[src/rtl/calc_pkg.sv]
// Shared types and constants for the calculator control path.
package calc_pkg;

    typedef enum logic [1:0] {
        OP_ADD = 2'd0,
        OP_SUB = 2'd1,
        OP_DIV = 2'd2,
        OP_MUL = 2'd3
    } op_t;

    typedef enum logic [1:0] {
        IDLE_A = 2'd0,
        HAVE_A = 2'd1,
        HAVE_B = 2'd2,
        BUSY   = 2'd3
    } state_t;

    localparam logic [2:0] LED_IDLE = 3'b001;
    localparam logic [2:0] LED_A    = 3'b010;
    localparam logic [2:0] LED_B    = 3'b100;

    // Status LED pattern shown for each state; BUSY shares the HAVE_B pattern.
    function automatic logic [2:0] led_of(input state_t s);
        logic [2:0] l;
        case (s)
            IDLE_A:  l = LED_IDLE;
            HAVE_A:  l = LED_A;
            default: l = LED_B;
        endcase
        return l;
    endfunction

endpackage

[src/rtl/key_debounce.sv]
// Debounces one raw key: the level follows the raw input only after it has
// disagreed for DEBOUNCE_CYCLES consecutive cycles; press is a one-cycle
// pulse on each rising edge of the accepted level.
module key_debounce #(
    parameter int DEBOUNCE_CYCLES = 1000
) (
    input  logic clk,
    input  logic rst_n,
    input  logic raw,
    output logic level,
    output logic press
);

    localparam int CW = $clog2(DEBOUNCE_CYCLES + 1);

    logic [CW-1:0] cnt_q, cnt_d;
    logic          level_q, level_d;
    logic          level_dly_q, level_dly_d;
    logic          press_q, press_d;

    // Count consecutive disagreeing samples; any agreement restarts the count.
    always_comb begin
        level_d     = level_q;
        cnt_d       = '0;
        level_dly_d = level_q;
        press_d     = level_q & ~level_dly_q;
        if (raw != level_q) begin
            if (cnt_q == CW'(DEBOUNCE_CYCLES - 1)) begin
                level_d = raw;
            end else begin
                cnt_d = cnt_q + 1'b1;
            end
        end
    end

    // Debounce state registers with synchronous active-low reset.
    always_ff @(posedge clk) begin
        if (!rst_n) begin
            cnt_q       <= '0;
            level_q     <= 1'b0;
            level_dly_q <= 1'b0;
            press_q     <= 1'b0;
        end else begin
            cnt_q       <= cnt_d;
            level_q     <= level_d;
            level_dly_q <= level_dly_d;
            press_q     <= press_d;
        end
    end

    assign level = level_q;
    assign press = press_q;

endmodule

[src/rtl/calc_sequencer.sv]
// Key-driven control FSM for the calculator: loads operands, issues one ALU
// operation via start/done, and drives the display value and status LEDs.
module calc_sequencer
    import calc_pkg::*;
#(
    parameter int IN_WIDTH        = 4,
    parameter int RES_WIDTH       = 9,
    parameter int LED_WIDTH       = 3,
    parameter int DEBOUNCE_CYCLES = 1000,
    parameter int TIMEOUT_CYCLES  = 64
) (
    input  logic                 clk,
    input  logic                 rst_n,
    input  logic [IN_WIDTH-1:0]  in_number,
    input  logic                 k_1,
    input  logic                 k_2,
    input  logic                 plus_key,
    input  logic                 substract_key,
    input  logic                 devide_key,
    input  logic                 multiply_key,
    output logic [1:0]           alu_op,
    output logic [IN_WIDTH-1:0]  alu_a,
    output logic [IN_WIDTH-1:0]  alu_b,
    output logic                 alu_start,
    input  logic                 alu_done,
    input  logic [RES_WIDTH-1:0] alu_result,
    input  logic                 alu_err,
    output logic [RES_WIDTH-1:0] disp_value,
    output logic                 disp_err,
    output logic [LED_WIDTH-1:0] led
);

    localparam int TW = $clog2(TIMEOUT_CYCLES + 1);

    logic [5:0] raw_keys;
    logic [5:0] key_press;
    logic [5:0] key_level_unused;

    assign raw_keys = {multiply_key, devide_key, substract_key, plus_key, k_2, k_1};

    for (genvar i = 0; i < 6; i++) begin : g_deb
        key_debounce #(.DEBOUNCE_CYCLES(DEBOUNCE_CYCLES)) u_deb (
            .clk   (clk),
            .rst_n (rst_n),
            .raw   (raw_keys[i]),
            .level (key_level_unused[i]),
            .press (key_press[i])
        );
    end

    logic win_k1, win_k2, win_op;
    op_t  win_code;

    // Fixed-priority arbitration of same-cycle presses; losers are dropped.
    always_comb begin
        win_k1   = 1'b0;
        win_k2   = 1'b0;
        win_op   = 1'b0;
        win_code = OP_ADD;
        if (key_press[0]) begin
            win_k1 = 1'b1;
        end else if (key_press[1]) begin
            win_k2 = 1'b1;
        end else if (key_press[2]) begin
            win_op = 1'b1;
        end else if (key_press[3]) begin
            win_op   = 1'b1;
            win_code = OP_SUB;
        end else if (key_press[4]) begin
            win_op   = 1'b1;
            win_code = OP_DIV;
        end else if (key_press[5]) begin
            win_op   = 1'b1;
            win_code = OP_MUL;
        end
    end

    state_t               state_q, state_d;
    op_t                  alu_op_q, alu_op_d;
    logic [IN_WIDTH-1:0]  alu_a_q, alu_a_d, alu_b_q, alu_b_d;
    logic                 alu_start_q, alu_start_d;
    logic [RES_WIDTH-1:0] disp_value_q, disp_value_d;
    logic                 disp_err_q, disp_err_d;
    logic [LED_WIDTH-1:0] led_q, led_d;
    logic                 a_valid_q, a_valid_d;
    logic [TW-1:0]        timer_q, timer_d;

    // Next-state and register updates; done on the start cycle is not accepted.
    always_comb begin
        state_d      = state_q;
        alu_op_d     = alu_op_q;
        alu_a_d      = alu_a_q;
        alu_b_d      = alu_b_q;
        alu_start_d  = 1'b0;
        disp_value_d = disp_value_q;
        disp_err_d   = disp_err_q;
        a_valid_d    = a_valid_q;
        timer_d      = timer_q;
        case (state_q)
            IDLE_A, HAVE_A, HAVE_B: begin
                if (win_k1) begin
                    alu_a_d      = in_number;
                    disp_value_d = RES_WIDTH'(in_number);
                    disp_err_d   = 1'b0;
                    a_valid_d    = 1'b1;
                    state_d      = HAVE_A;
                end else if (win_k2 && (state_q != IDLE_A || a_valid_q)) begin
                    alu_b_d      = in_number;
                    disp_value_d = RES_WIDTH'(in_number);
                    disp_err_d   = 1'b0;
                    state_d      = HAVE_B;
                end else if (win_op && state_q == HAVE_B) begin
                    alu_op_d    = win_code;
                    alu_start_d = 1'b1;
                    timer_d     = TW'(TIMEOUT_CYCLES - 1);
                    state_d     = BUSY;
                end
            end
            default: begin
                if (alu_done && !alu_start_q) begin
                    disp_err_d   = alu_err;
                    disp_value_d = alu_err ? '0 : alu_result;
                    state_d      = IDLE_A;
                end else if (timer_q == '0) begin
                    disp_err_d = 1'b1;
                    state_d    = IDLE_A;
                end else begin
                    timer_d = timer_q - 1'b1;
                end
            end
        endcase
        led_d = LED_WIDTH'(led_of(state_d));
    end

    // State and datapath registers with synchronous active-low reset.
    always_ff @(posedge clk) begin
        if (!rst_n) begin
            state_q      <= IDLE_A;
            alu_op_q     <= OP_ADD;
            alu_a_q      <= '0;
            alu_b_q      <= '0;
            alu_start_q  <= 1'b0;
            disp_value_q <= '0;
            disp_err_q   <= 1'b0;
            led_q        <= LED_WIDTH'(LED_IDLE);
            a_valid_q    <= 1'b0;
            timer_q      <= '0;
        end else begin
            state_q      <= state_d;
            alu_op_q     <= alu_op_d;
            alu_a_q      <= alu_a_d;
            alu_b_q      <= alu_b_d;
            alu_start_q  <= alu_start_d;
            disp_value_q <= disp_value_d;
            disp_err_q   <= disp_err_d;
            led_q        <= led_d;
            a_valid_q    <= a_valid_d;
            timer_q      <= timer_d;
        end
    end

    assign alu_op     = alu_op_q;
    assign alu_a      = alu_a_q;
    assign alu_b      = alu_b_q;
    assign alu_start  = alu_start_q;
    assign disp_value = disp_value_q;
    assign disp_err   = disp_err_q;
    assign led        = led_q;

endmodule

[config.mk]
export PLATFORM = asap7
export DESIGN_NAME = calc_sequencer
export DESIGN_NICKNAME = d
export VERILOG_FILES = /design/src/rtl/calc_pkg.sv /design/src/rtl/key_debounce.sv /design/src/rtl/calc_sequencer.sv
export SDC_FILE = /design/constraint.sdc
export NUM_CORES = 1
export LEC_CHECK = 0
export BUFFER_PORTS_ARGS = -buffer_cell BUFx3_ASAP7_75t_R
export CORE_AREA = 1 1 12.4 12.6
export CORNER = BC
export DETAILED_ROUTE_END_ITERATION = 16
export DIE_AREA = 0 0 13.4 13.6
export PLACE_DENSITY = 0.77
export SETUP_SLACK_MARGIN = 2.0
export SYNTH_ARGS = -nofsm -noshare
export SYNTH_HDL_FRONTEND = slang
export SYNTH_SLANG_ARGS = --single-unit
[constraint.sdc]
# times in ps, capacitances in fF
create_clock -name clk -period 200 [get_ports clk]
set_clock_uncertainty 20 [all_clocks]
set_input_delay 20 -clock clk [delete_from_list [all_inputs] [get_ports clk]]
set_output_delay 20 -clock clk [all_outputs]
set_load 0.5 [all_outputs]
Word level (Yosys, flattened, before mapping) --
Index checks and enable logic that the tools add are counted.
Storage, ports and cells: input bits 23, output and inout port bits 24, logic and storage cells 154, bits in registers 112
Cells by class: bitwise gates (word level) 22, add/sub/neg operators 7, mux-type cells 39, reductions and logical operators 31, equality and inequality tests 21
Operators by type and width (number):
- adder 10 x 1 -> 10 bit, second input constant | 6
- == test 10 bit, second input constant | 6
- two-way mux 9 bit | 5
- two-way mux 7 bit | 6
- two-way mux 2 bit | 12
- OR reduction 3 bit | 7
- AND reduction 2 bit | 9
- NOT 1 bit | 16
- two-way mux 1 bit | 15
- zero test 7 bit | 1
- subtractor 7 x 1 -> 7 bit, second input constant | 1
- AND 1 bit | 6
- != test 1 bit | 6
- != test 2 bit, second input constant | 3
- case mux 3 bit (2 select lines) | 1
- AND reduction 5 bit | 1
- == test 2 x 1 -> 1 bit, second input constant | 2
- zero test 2 bit | 2
- != test 2 x 1 -> 1 bit, second input constant | 2
- AND reduction 4 bit | 1
- nonzero test 2 bit | 2
- OR reduction 4 bit | 1
- logical AND 1 bit | 3
- != test 3 bit, second input constant | 1
- 5 further kinds | 5

Longest topological paths before layout --
Gate-level depths: netlist (run 1).
depth after elaboration 13, mapped depth 6, mapped depth without buffers 4

Cells and area by module --
Synthesis (run 1) repeated with hierarchy kept, for this count alone.
Second synthesis, totals: cells, all modules 550, area, all modules 75.772 µm²
Modules (own cells, without submodules):
- key_debounce at g_deb[0].u_deb ... | cells each 57, area an instance 8.325 µm², times used 5, seq. area each 3.791 µm²
- calc_sequencer | cells each 203, area an instance 25.165 µm², times used 1, seq. area each 9.623 µm²
- key_debounce at g_deb[5].u_deb | cells each 62, area an instance 8.981 µm², times used 1, seq. area each 3.791 µm²

Worst setup path after synthesis (run 1) --
OpenSTA, ideal clock, no wires.
path kind reg2reg, from register g_deb[3].u_deb.cnt_q[0], to register g_deb[3].u_deb.cnt_q[8], data required time 169.9 ps, setup time 10.1 ps, arrival time 171.0 ps, buffers on the path 0, clock period less this slack 201.1 ps, slack -1.1 ps, cell stages (with the launch flop) 5, path through DFFHQNx1 > OR3x1 > OR5x1 > AND2x2 > OA211x2
Between the ends: longest elaborated chain between the ends 2, elaborated cells between the ends (all ways) 3
RTL lines:
- start: declaration | line key_debounce.sv:16 | logic [CW-1:0] cnt_q, cnt_d;
- start signal: assignment | line key_debounce.sv:44 | cnt_q <= cnt_d;
- branches (longest 2 deep; another with adder 10 x 1 -> 10 bit)
Parallel ways; which one is timed is not known. A chain may end at the register's enable or synchronous reset.

Worst setup path in the final report (run 1) --
from register state_q[0], to register disp_value_q[2] (netlist: disp_value[2])
Between the ends: longest elaborated chain between the ends 5, elaborated cells between the ends (all ways) 11
RTL lines:
- start: declaration | line calc_sequencer.sv:78 | state_t state_q, state_d;
- start signal: assignment | line calc_sequencer.sv:149 | state_q <= state_d;
- branches (longest 5 deep; another with OR reduction 3 bit)
- end signal: assignment | line calc_sequencer.sv:154 | disp_value_q <= disp_value_d;
- end: declaration | line calc_sequencer.sv:82 | logic [RES_WIDTH-1:0] disp_value_q, disp_value_d;
Parallel ways; which one is timed is not known.

==> reports/metrics.cfg, run 1 <==
[outcome]
status = finished, final reports clean

[sta]
worst_pin_slew_ps = 61.4
post-route-min-period_ps = 192
slew_violations = 0
rsz0062_at_grt = false
final-setup-viol-count = 0
max_freq_ghz = 5.20
final_hold_viol_count = 0
fin_setup_tns_ps = 0
post-route-period-util_pct = 96.1
maxSlewHeadroom_pct = 80.8
whs_ps = 2.81

[die]
start_util_pct = 53.3
rows = 42
core_sq_um = 129
die_height_um = 13.6
die-area_sq_um = 182
num_io_pins = 47
fp.dieW_um = 13.4

[synth]
synth.area.top_cells = DFFHQNx1 (47%), AND3x1 (8.5%), NAND2x1 (6.4%), AND2x2 (4.7%), OA211x2 (4.6%)
ys_seq_area_share_pct = 47.2
yosysTopAreaCell = DFFHQNx1
synth_warnings = 1
synth_area_sq_um = 68.6
syn_avg_cell_area_sq_um = 0.138
syn-num-nets = 521
async_flop_share_pct = 0
ys_types = 30
synthFlopType = DFFHQNx1
yosysTopAreaCellShare_pct = 47.2
syn_inst = 498
synth-seq-cells = 111

[place]
io_buffer_count = 46
place.gp.congestion = 0.537
place_area_sq_um = 79.5
dp_hpwl_um = 813

[pwr]
cellPowerDensity_nw_per_um2 = 16700
p_leak_nw = 60.0
total_power_mw = 1.43
peakVddDrop_v = 0.00760

[worst_hold_path]
holdPathEnd = disp_value[1]
hold_path_depth = 5
hold_start = alu_result[1]
min_path_type = in2reg

[global_route]
grt.total_usage_pct = 8.06
grt_use_m4_pct = 1.67
top_usage_layer = M2
grt_use_m2_pct = 17.7
grtUsagem3_pct = 17.0
grt_pass1_wl_um = 1960
grt_max_degree = 36
grt_pass1_vias = 4672
grt-ovfl-total = 0

[setup_path]
r2r-end = disp_value[2]
critPathMaxFanout = 14
r2r_cells = 6
r2r_start = state_q[0]
critPathLaunchType = flip-flop
critPathArrivalTime_ps = 214
worstSetupPathType = reg2reg
cp.required_ps = 222
r2r_slack_ps = 8
endpoint_kind = flip-flop

[clock_tree]
cts_tree = built
h-tree-depth = 3
clkSinkCount = 111
cts_buffer_depth = 2
clock_latency_ps = 49
postCtsHoldBufs = 55
path_clk_slew_ps = 23
cts_resized = 0
cts_made_buffers = 9
postCtsSetupBuffers = 0
cts_root_buf = BUFx4

[route]
ant_nets = 0
routedLengthm2_um = 471
drt-initial-drc-count = 100
routed_wl_um = 1160
first_pass_iters = 4
wl_m3_um = 595
vias = 4847
viasPerCell = 6.49
wl_m4_um = 59
wl_per_cell_um = 1.55
drc_errors = 0

[cells_and_area]
most-common-layout-cells = DFFHQNx1 (111), BUFx3 (106), AND3x1 (67)
multi_input_area_sq_um = 33.0
seqCellArea_sq_um = 32.4
mostFrequentLayoutCell = DFFHQNx1
area_growth_syn_to_layout_pct = 24.7
fill_cells = 642
final_cell_area_sq_um = 85.5
nets = 682
drive_above_1_share_pct = 42.8
antennaDiodeCount = 0

[flow_run]
maxCapViolCount = 0

==> power by group <==
group | switching (mW) | internal (mW) | leakage (nW)
registers | 0.00341 | 0.835 | 18.2
logic | 0.0347 | 0.0530 | 40.1
clock network | 0.264 | 0.241 | 1.64
==> how the worst max path moves through the flow <==
stage / from / end / cells past startpoint / slack, ps
floorplan: state_q[1] / led[1] / 6 / -0.1
global placement: state_q[0] / disp_value[2] / 6 / 8
detailed placement: state_q[0] / disp_value[2] / 6 / 6
CTS: state_q[0] / disp_value[2] / 6 / 9
global route: state_q[1] / alu_a[1] / 6 / 3
finish: state_q[0] / disp_value[2] / 6 / 8
==> critical path, stage by stage, from the launching register on <==
cell      delay [ps]
DFFHQNx1          48
BUFx3             22
OA211x2           24
OR3x1             23
BUFx6f            18
NAND2x1            9
OA211x2           20
==> cell families after synthesis <==
group | share of synthesized area, %
buffers and inverters | 4.83
xor gates and xnor gates | 4.44
AOI/OAI and AO/OA | 13.3
and+or+nand+nor | 30.2
DFF | 47.2
==> synth_stat cells (7+ instances only) <==
cell and count:
OA211x2 27, XNOR2x2 8, AND3x1 67, OR4x1 17
AO21x1 8, OR3x1 29, BUFx2 9, OR5x1 7
AND2x2 37, NAND2x1 50, OAI21x1 22, OA21x2 11
XOR2x2 11, OR2x2 7, INVx1 48, DFFHQNx1 111
==> registers in the layout (all words and copies together) (netlist names) <==
name / cells
disp_err: 1
g_deb.u_deb.press: 6
disp_value: 9
g_deb.u_deb.level_dly_q: 6
g_deb.u_deb.cnt_q: 60
led: 2
g_deb.u_deb.level: 6
alu_a: 4
alu_b: 4
timer_q: 7
a_valid_q: 1
alu_op: 2
state_q: 2
alu_start: 1
==> area by class of cell <==
cell class,count,area share [%]
Clock inverter,1,0.0852
Sequential cell,111,37.8
Clock buffer,14,2.22
Timing Repair Buffer,164,16.0
Multi-Input combinational cell,325,38.6
Tap cell,84,2.86
Inverter,48,2.45
==> per-layer routing <==
| layer | vias to the layer above | share of wire, % |
|---|---|---|
| M1 | 2038 | - |
| M2 | 2607 | 41 |
| M3 | 170 | 51 |
| M4 | 32 | 5.1 |
| M5 | 0 | 2.6 |
| M6 | 0 | 0 |
| M7 | - | 0 |
==> through the flow <==
step | setup slack, ps | cells | util (%)
after global placement | 7.96 | 676 | 61.8
after floorplan | -0.121 | 498 | -
final | 7.77 | 747 | 66.5
after global routing | 3.42 | 747 | 66.5
after CTS | 8.86 | 746 | 66.5
after detailed placement | 5.90 | 676 | 61.8
Note: power is estimated with default switching activity, not from simulation.
==> run 2: changes to the inputs <==
ABC_AREA = 1   (was not set)
CORE_AREA = 1 1 13.3 13.5   (was 1 1 12.4 12.6)
DIE_AREA = 0 0 14.3 14.5   (was 0 0 13.4 13.6)
PLACE_DENSITY = 0.76   (was 0.77)
==> run 2 against run 1 <==
Net effect: sequential power is essentially flat; sequential share of layout area shrank 4.1 points; largest cell class unchanged; die area grew 14%; critical path type unchanged; critical endpoint is now alu_b[0]; first-iteration DRC count shrank 18%; non-clock buffer count shrank 11; area after synthesis grew 16%; wire length grew 8.7%.
==> reports/metrics.cfg, run 2 <==
[clock_tree]
cts_root_buf = BUFx4
cts_made_buffers = 9
cts_tree = built
path_clk_slew_ps = 23
h-tree-depth = 3
clkSinkCount = 111
clock_latency_ps = 50
cts_buffer_depth = 2

[worst_hold_path]
holdPathEnd = led[0]
hold_path_depth = 7
hold_start = alu_done
min_path_type = in2reg

[sta]
slew_violations = 0
fin_setup_tns_ps = 0
final-setup-viol-count = 0
fin_ws_ps = 8.52
rsz0062_at_grt = false
final_hold_viol_count = 0
maxSlewHeadroom_pct = 77.2
max_freq_ghz = 5.22
whs_ps = 1.80
worst_pin_slew_ps = 72.9
post-route-period-util_pct = 95.7
post-route-min-period_ps = 191

[cells_and_area]
utilization_pct = 63.1
drive_above_1_share_pct = 32.7
largest_reg_flops = 60
area_growth_syn_to_layout_pct = 21.1
final_cell_area_sq_um = 96.1
antennaDiodeCount = 0
regMostFlops = g_deb.u_deb.cnt_q
instances_no_fill = 865
mostFrequentLayoutCell = DFFHQNx1
most-common-layout-cells = DFFHQNx1 (109), INVx1 (107), NOR2x1 (84)
nets = 791

[pwr]
p_switching_uw = 330
swShare_pct = 23.3
p_comb_share_pct = 6.7
cellPowerDensity_nw_per_um2 = 14700
p_leak_nw = 61.1
power.internal_mw = 1.08
total_power_mw = 1.41
seq_power_share_pct = 59.3
clkPwrFrac_pct = 33.9
peakVddDrop_v = 0.00508

[setup_path]
r2r-end = alu_b[0]
endpoint_kind = flip-flop
critPathMaxFanout = 14
critical_path.cell_chain = NOR2x2, BUFx6f, INVx1, AND2x4, OAI21x1, AOI21x1, BUFx2
slowest_delay_ps = 53
r2r_slack_ps = 9
cp_top_family = flip-flops
r2r_cells = 7
critPathLaunchType = flip-flop
path_buf_inv = 3
r2r_start = state_q[1]
critPathArrivalTime_ps = 214
worstSetupPathType = reg2reg
cp.required_ps = 223
slowest_stage = DFFHQNx2

[synth]
synth_warnings = 1
synth-seq-cells = 111
yosysTopAreaCell = DFFHQNx1
synth.area.top_cells = DFFHQNx1 (41%), NOR2x1 (9.4%), INVx1 (6.0%), NAND2x1 (6.0%), AOI21x1 (5.0%)
yosysMostFrequentCell = DFFHQNx1
syn_inst = 613
syn_avg_cell_area_sq_um = 0.129
synthFlopType = DFFHQNx1
ys_seq_area_share_pct = 40.8
ys_types = 27
syn-num-nets = 636
netlist_top_cells_count = DFFHQNx1 (111), INVx1 (108), NOR2x1 (85)
yosysTopAreaCellShare_pct = 40.8
async_flop_share_pct = 0
synth_area_sq_um = 79.3

[place]
io_buffer_count = 46
placed_cells = 776
preCtsSetupSlack_ps = 3.51
place_area_sq_um = 88.6
dp_hpwl_um = 943
place.gp.congestion = 0.527

[route]
wl_per_cell_um = 1.45
routedLengthm2_um = 508
viasPerCell = 6.07
drt-initial-drc-count = 82
ant_nets = 0
drc_errors = 0
vias = 5253
wl_m3_um = 649
routed_wl_um = 1260
wl_m4_um = 63
first_pass_iters = 3

[die]
num_io_pins = 47
die-area_sq_um = 207
fp.dieW_um = 14.3
core_sq_um = 152
start_util_pct = 52.1
die_height_um = 14.5
rows = 46

[global_route]
grt.total_usage_pct = 7.69
grt-ovfl-total = 0
grt_max_degree = 29
grt_pass1_vias = 5265
grt_pass1_wl_um = 2160

[outcome]
status = finished, final reports clean

[flow_run]
maxCapViolCount = 0

-- run 2: worst min-delay path: cells and delay by family --
| family | cells | cell delay (ps) |
|---|---|---|
| compound gates | 4 | 34 |
| simple gates | 1 | 12 |
| buf+inv | 2 | 17 |
-- run 2: logic make-up after synthesis --
logic type / after synthesis / share of synthesized area [%]
flops: 111 / 40.8
xor+xnor: 22 / 4.45
simple gates: 253 / 32.3
buf+inv: 119 / 7.04
compound gates: 108 / 15.4
-- run 2: worst max path at each step --
stage | from | end | slack [ps] | depth (start not counted)
2_1_floorplan | state_q[0] | timer_q[5] | -6 | 7
3_3_place_gp | state_q[0] | timer_q[3] | 6 | 8
3_5_place_dp | state_q[0] | timer_q[5] | 4 | 8
4_1_cts | state_q[1] | alu_b[0] | 6 | 7
5_1_grt | state_q[0] | led[0] | 4 | 8
6_report | state_q[1] | alu_b[0] | 9 | 7
-- run 2: what timing repair did --
item	in CTS	in global routing
setup buffers	1	0
hold buffers	72	0
setup endpoints to repair	1	8
resized for setup	0	6
hold endpoints to repair	82	0
pin swaps	0	2
-- run 2: power by group through the flow --
stage          clock network (mW)  logic, mW  registers, mW
4_1_cts                     0.486     0.0943          0.838
3_3_place_gp                    0     0.0716          0.872
3_5_place_dp                    0     0.0720          0.872
2_1_floorplan                   0     0.0487          0.872
5_1_grt                     0.509     0.0986          0.839
6_report                    0.479     0.0947          0.838
-- run 2: layout make-up --
class,count,area (sq um)
tap,92,2.68
clock buffer,12,1.50
sequential,111,32.4
inverter,110,4.88
fill,768,56.2
multi-input combinational,383,41.6
timing repair buffer,153,12.6
clock inverter,4,0.321
-- run 2: routing by layer --
layer / up-vias / track usage (%) / share of wire (%)
M1: 2239 / - / -
M5: 0 / 2.23 / 2.9
M3: 150 / 16.6 / 52
M4: 43 / 1.74 / 5.0
M7: - / 0 / 0
M2: 2821 / 16.6 / 40
M6: 0 / 0 / 0
==> run 3: changes to the inputs <==
CORE_AREA = 1 1 13.2 13.4   (was 1 1 13.3 13.5)
DIE_AREA = 0 0 14.2 14.4   (was 0 0 14.3 14.5)
PLACE_DENSITY = 0.74   (was 0.76)
clock period = 180 ps   (was 200 ps; I/O delays follow)
==> run 3 against run 2 <==
Net effect: the flow now finishes with violations (setup timing); via count is 4.1% higher; clock-buffer cell count grew 4; sequential power up 11%; global-route usage up 0.78 points; clock power rose by 24%; sequential share of layout area decreased by 2.3 points; first-iteration DRC count up 12%; final area grew 7.3%; power grew 16%; critical path type unchanged; combinational power increased by 24%.
==> reports/metrics.cfg, run 3 (synthesis gave the netlist of run 2 again) <==
[route]
ant_nets = 0
viasPerCell = 5.90
routed_wl_um = 1360
vias = 5468
drt-initial-drc-count = 92
drc_errors = 0
first_pass_iters = 4
wl_per_cell_um = 1.47
routedLengthm2_um = 542
wl_m3_um = 700
wl_m4_um = 79

[setup_path]
cp.required_ps = 202
critPathLaunchType = flip-flop
critPathArrivalTime_ps = 211
critPathMaxFanout = 8
worstSetupPathType = reg2reg
endpoint_kind = flip-flop

[sta]
max_freq_ghz = 5.29
worst_pin_slew_ps = 72.4
final-setup-viol-count = 15
rsz0062_at_grt = true
post-route-min-period_ps = 189
final_hold_viol_count = 0
fin_setup_tns_ps = -81.0
slew_violations = 0
fin_ws_ps = -9.17
post-route-period-util_pct = 105
maxSlewHeadroom_pct = 77.4

[place]
dp_hpwl_um = 1020
place.gp.congestion = 0.534
preCtsSetupSlack_ps = -7.04
place_area_sq_um = 93.3
io_buffer_count = 46

[pwr]
total_power_mw = 1.64
cellPowerDensity_nw_per_um2 = 15900
peakVddDrop_v = 0.00599
p_leak_nw = 71.0

[outcome]
violations = setup timing
status = finished with violations

[cells_and_area]
final_cell_area_sq_um = 103
utilization_pct = 69.8
regMostFlops = g_deb.u_deb.cnt_q
drive_above_1_share_pct = 40.0
largest_reg_flops = 60
area_growth_syn_to_layout_pct = 29.9
mostFrequentLayoutCell = BUFx3
most-common-layout-cells = BUFx3 (137), DFFHQNx1 (109), INVx1 (102)
fill_cells = 702
seqCellArea_sq_um = 32.4
nets = 854
multi_input_area_sq_um = 42.5
antennaDiodeCount = 0

[global_route]
grt-ovfl-total = 0
grt_pass1_vias = 5576
grt_pass1_wl_um = 2300
grt_max_degree = 25
grt.total_usage_pct = 8.47

[die]
core_sq_um = 148
rows = 45
die-area_sq_um = 204
start_util_pct = 53.7
fp.dieW_um = 14.2
die_height_um = 14.4
num_io_pins = 47

[clock_tree]
cts_made_buffers = 9
clock_latency_ps = 51
cts_buffer_depth = 2
cts_root_buf = BUFx4
h-tree-depth = 3
clkSinkCount = 111
path_clk_slew_ps = 22
cts_tree = built

[flow_run]
maxCapViolCount = 0

[worst_hold_path]
min_path_type = in2reg

[run 3: cell types whose count changed in the layout (fill, tap and decap cells not counted), sizes merged]
| cell | change |
|---|---|
| INV | -4 |
| BUF | +67 |
[run 3: layout make-up]
| class | count | share of cell area, % |
|---|---|---|
| Multi-Input combinational cell | 383 | 41.3 |
| Timing Repair Buffer | 216 | 17.9 |
| Tap cell | 90 | 2.55 |
| Clock buffer | 16 | 2.07 |
| Inverter | 110 | 4.84 |
| Sequential cell | 111 | 31.4 |
[run 3: critical path, cell delays in order (launching register included)]
cell and delay (ps):
DFFHQNx2 50, BUFx6f 19, AND3x4 22, OAI21x1 15, NAND2x2 11, BUFx6f 18
BUFx6f 15, AOI21x1 8
[run 3: repair_timing]
| action | in CTS | in global routing |
|---|---|---|
| setup buffers | 6 | 9 |
| resized for setup | 7 | 11 |
| endpoints found under the setup margin | 32 | 37 |
| hold endpoints to repair | 93 | 0 |
| cloned | 1 | 0 |
| hold buffers | 70 | 0 |
| pin swaps | 8 | 10 |
[run 3: metal layers]
metal	track usage [%]	part of all wire (%)
M2	18.2	40
M3	17.9	51
M4	1.98	5.8
M5	2.92	3.1
M6	0	0
M7	0	0
[run 3: final timing paths]
kind / slack, ps / depth (start not counted) / endpoint / from
worst max-delay path: -9 / 7 / disp_value[2] / state_q[1]
worst min register to register: 11 / 1 / g_deb[2].u_deb.press / g_deb[2].u_deb.level_dly_q
worst min-delay path: 1 / 4 / led[0] / rst_n
worst max register to register: -9 / 7 / disp_value[2] / state_q[1]
[run 3: metrics by stage]
step | std cells | hold WS, ps
after global placement | 824 | 13.5
after floorplan | 613 | 2.42
after detailed placement | 824 | 13.7
after global routing | 926 | 0.706
final | 926 | 1.18
after CTS | 917 | 0.0508
[run 3: report_power, final]
part	leakage (nW)	internal, mW	switching, mW	total (mW)
Clock	1.76	0.291	0.301	0.592
Combinational	50.9	0.0621	0.0549	0.117
Sequential	18.3	0.927	0.00479	0.932
Total	71.0	1.28	0.360	1.64
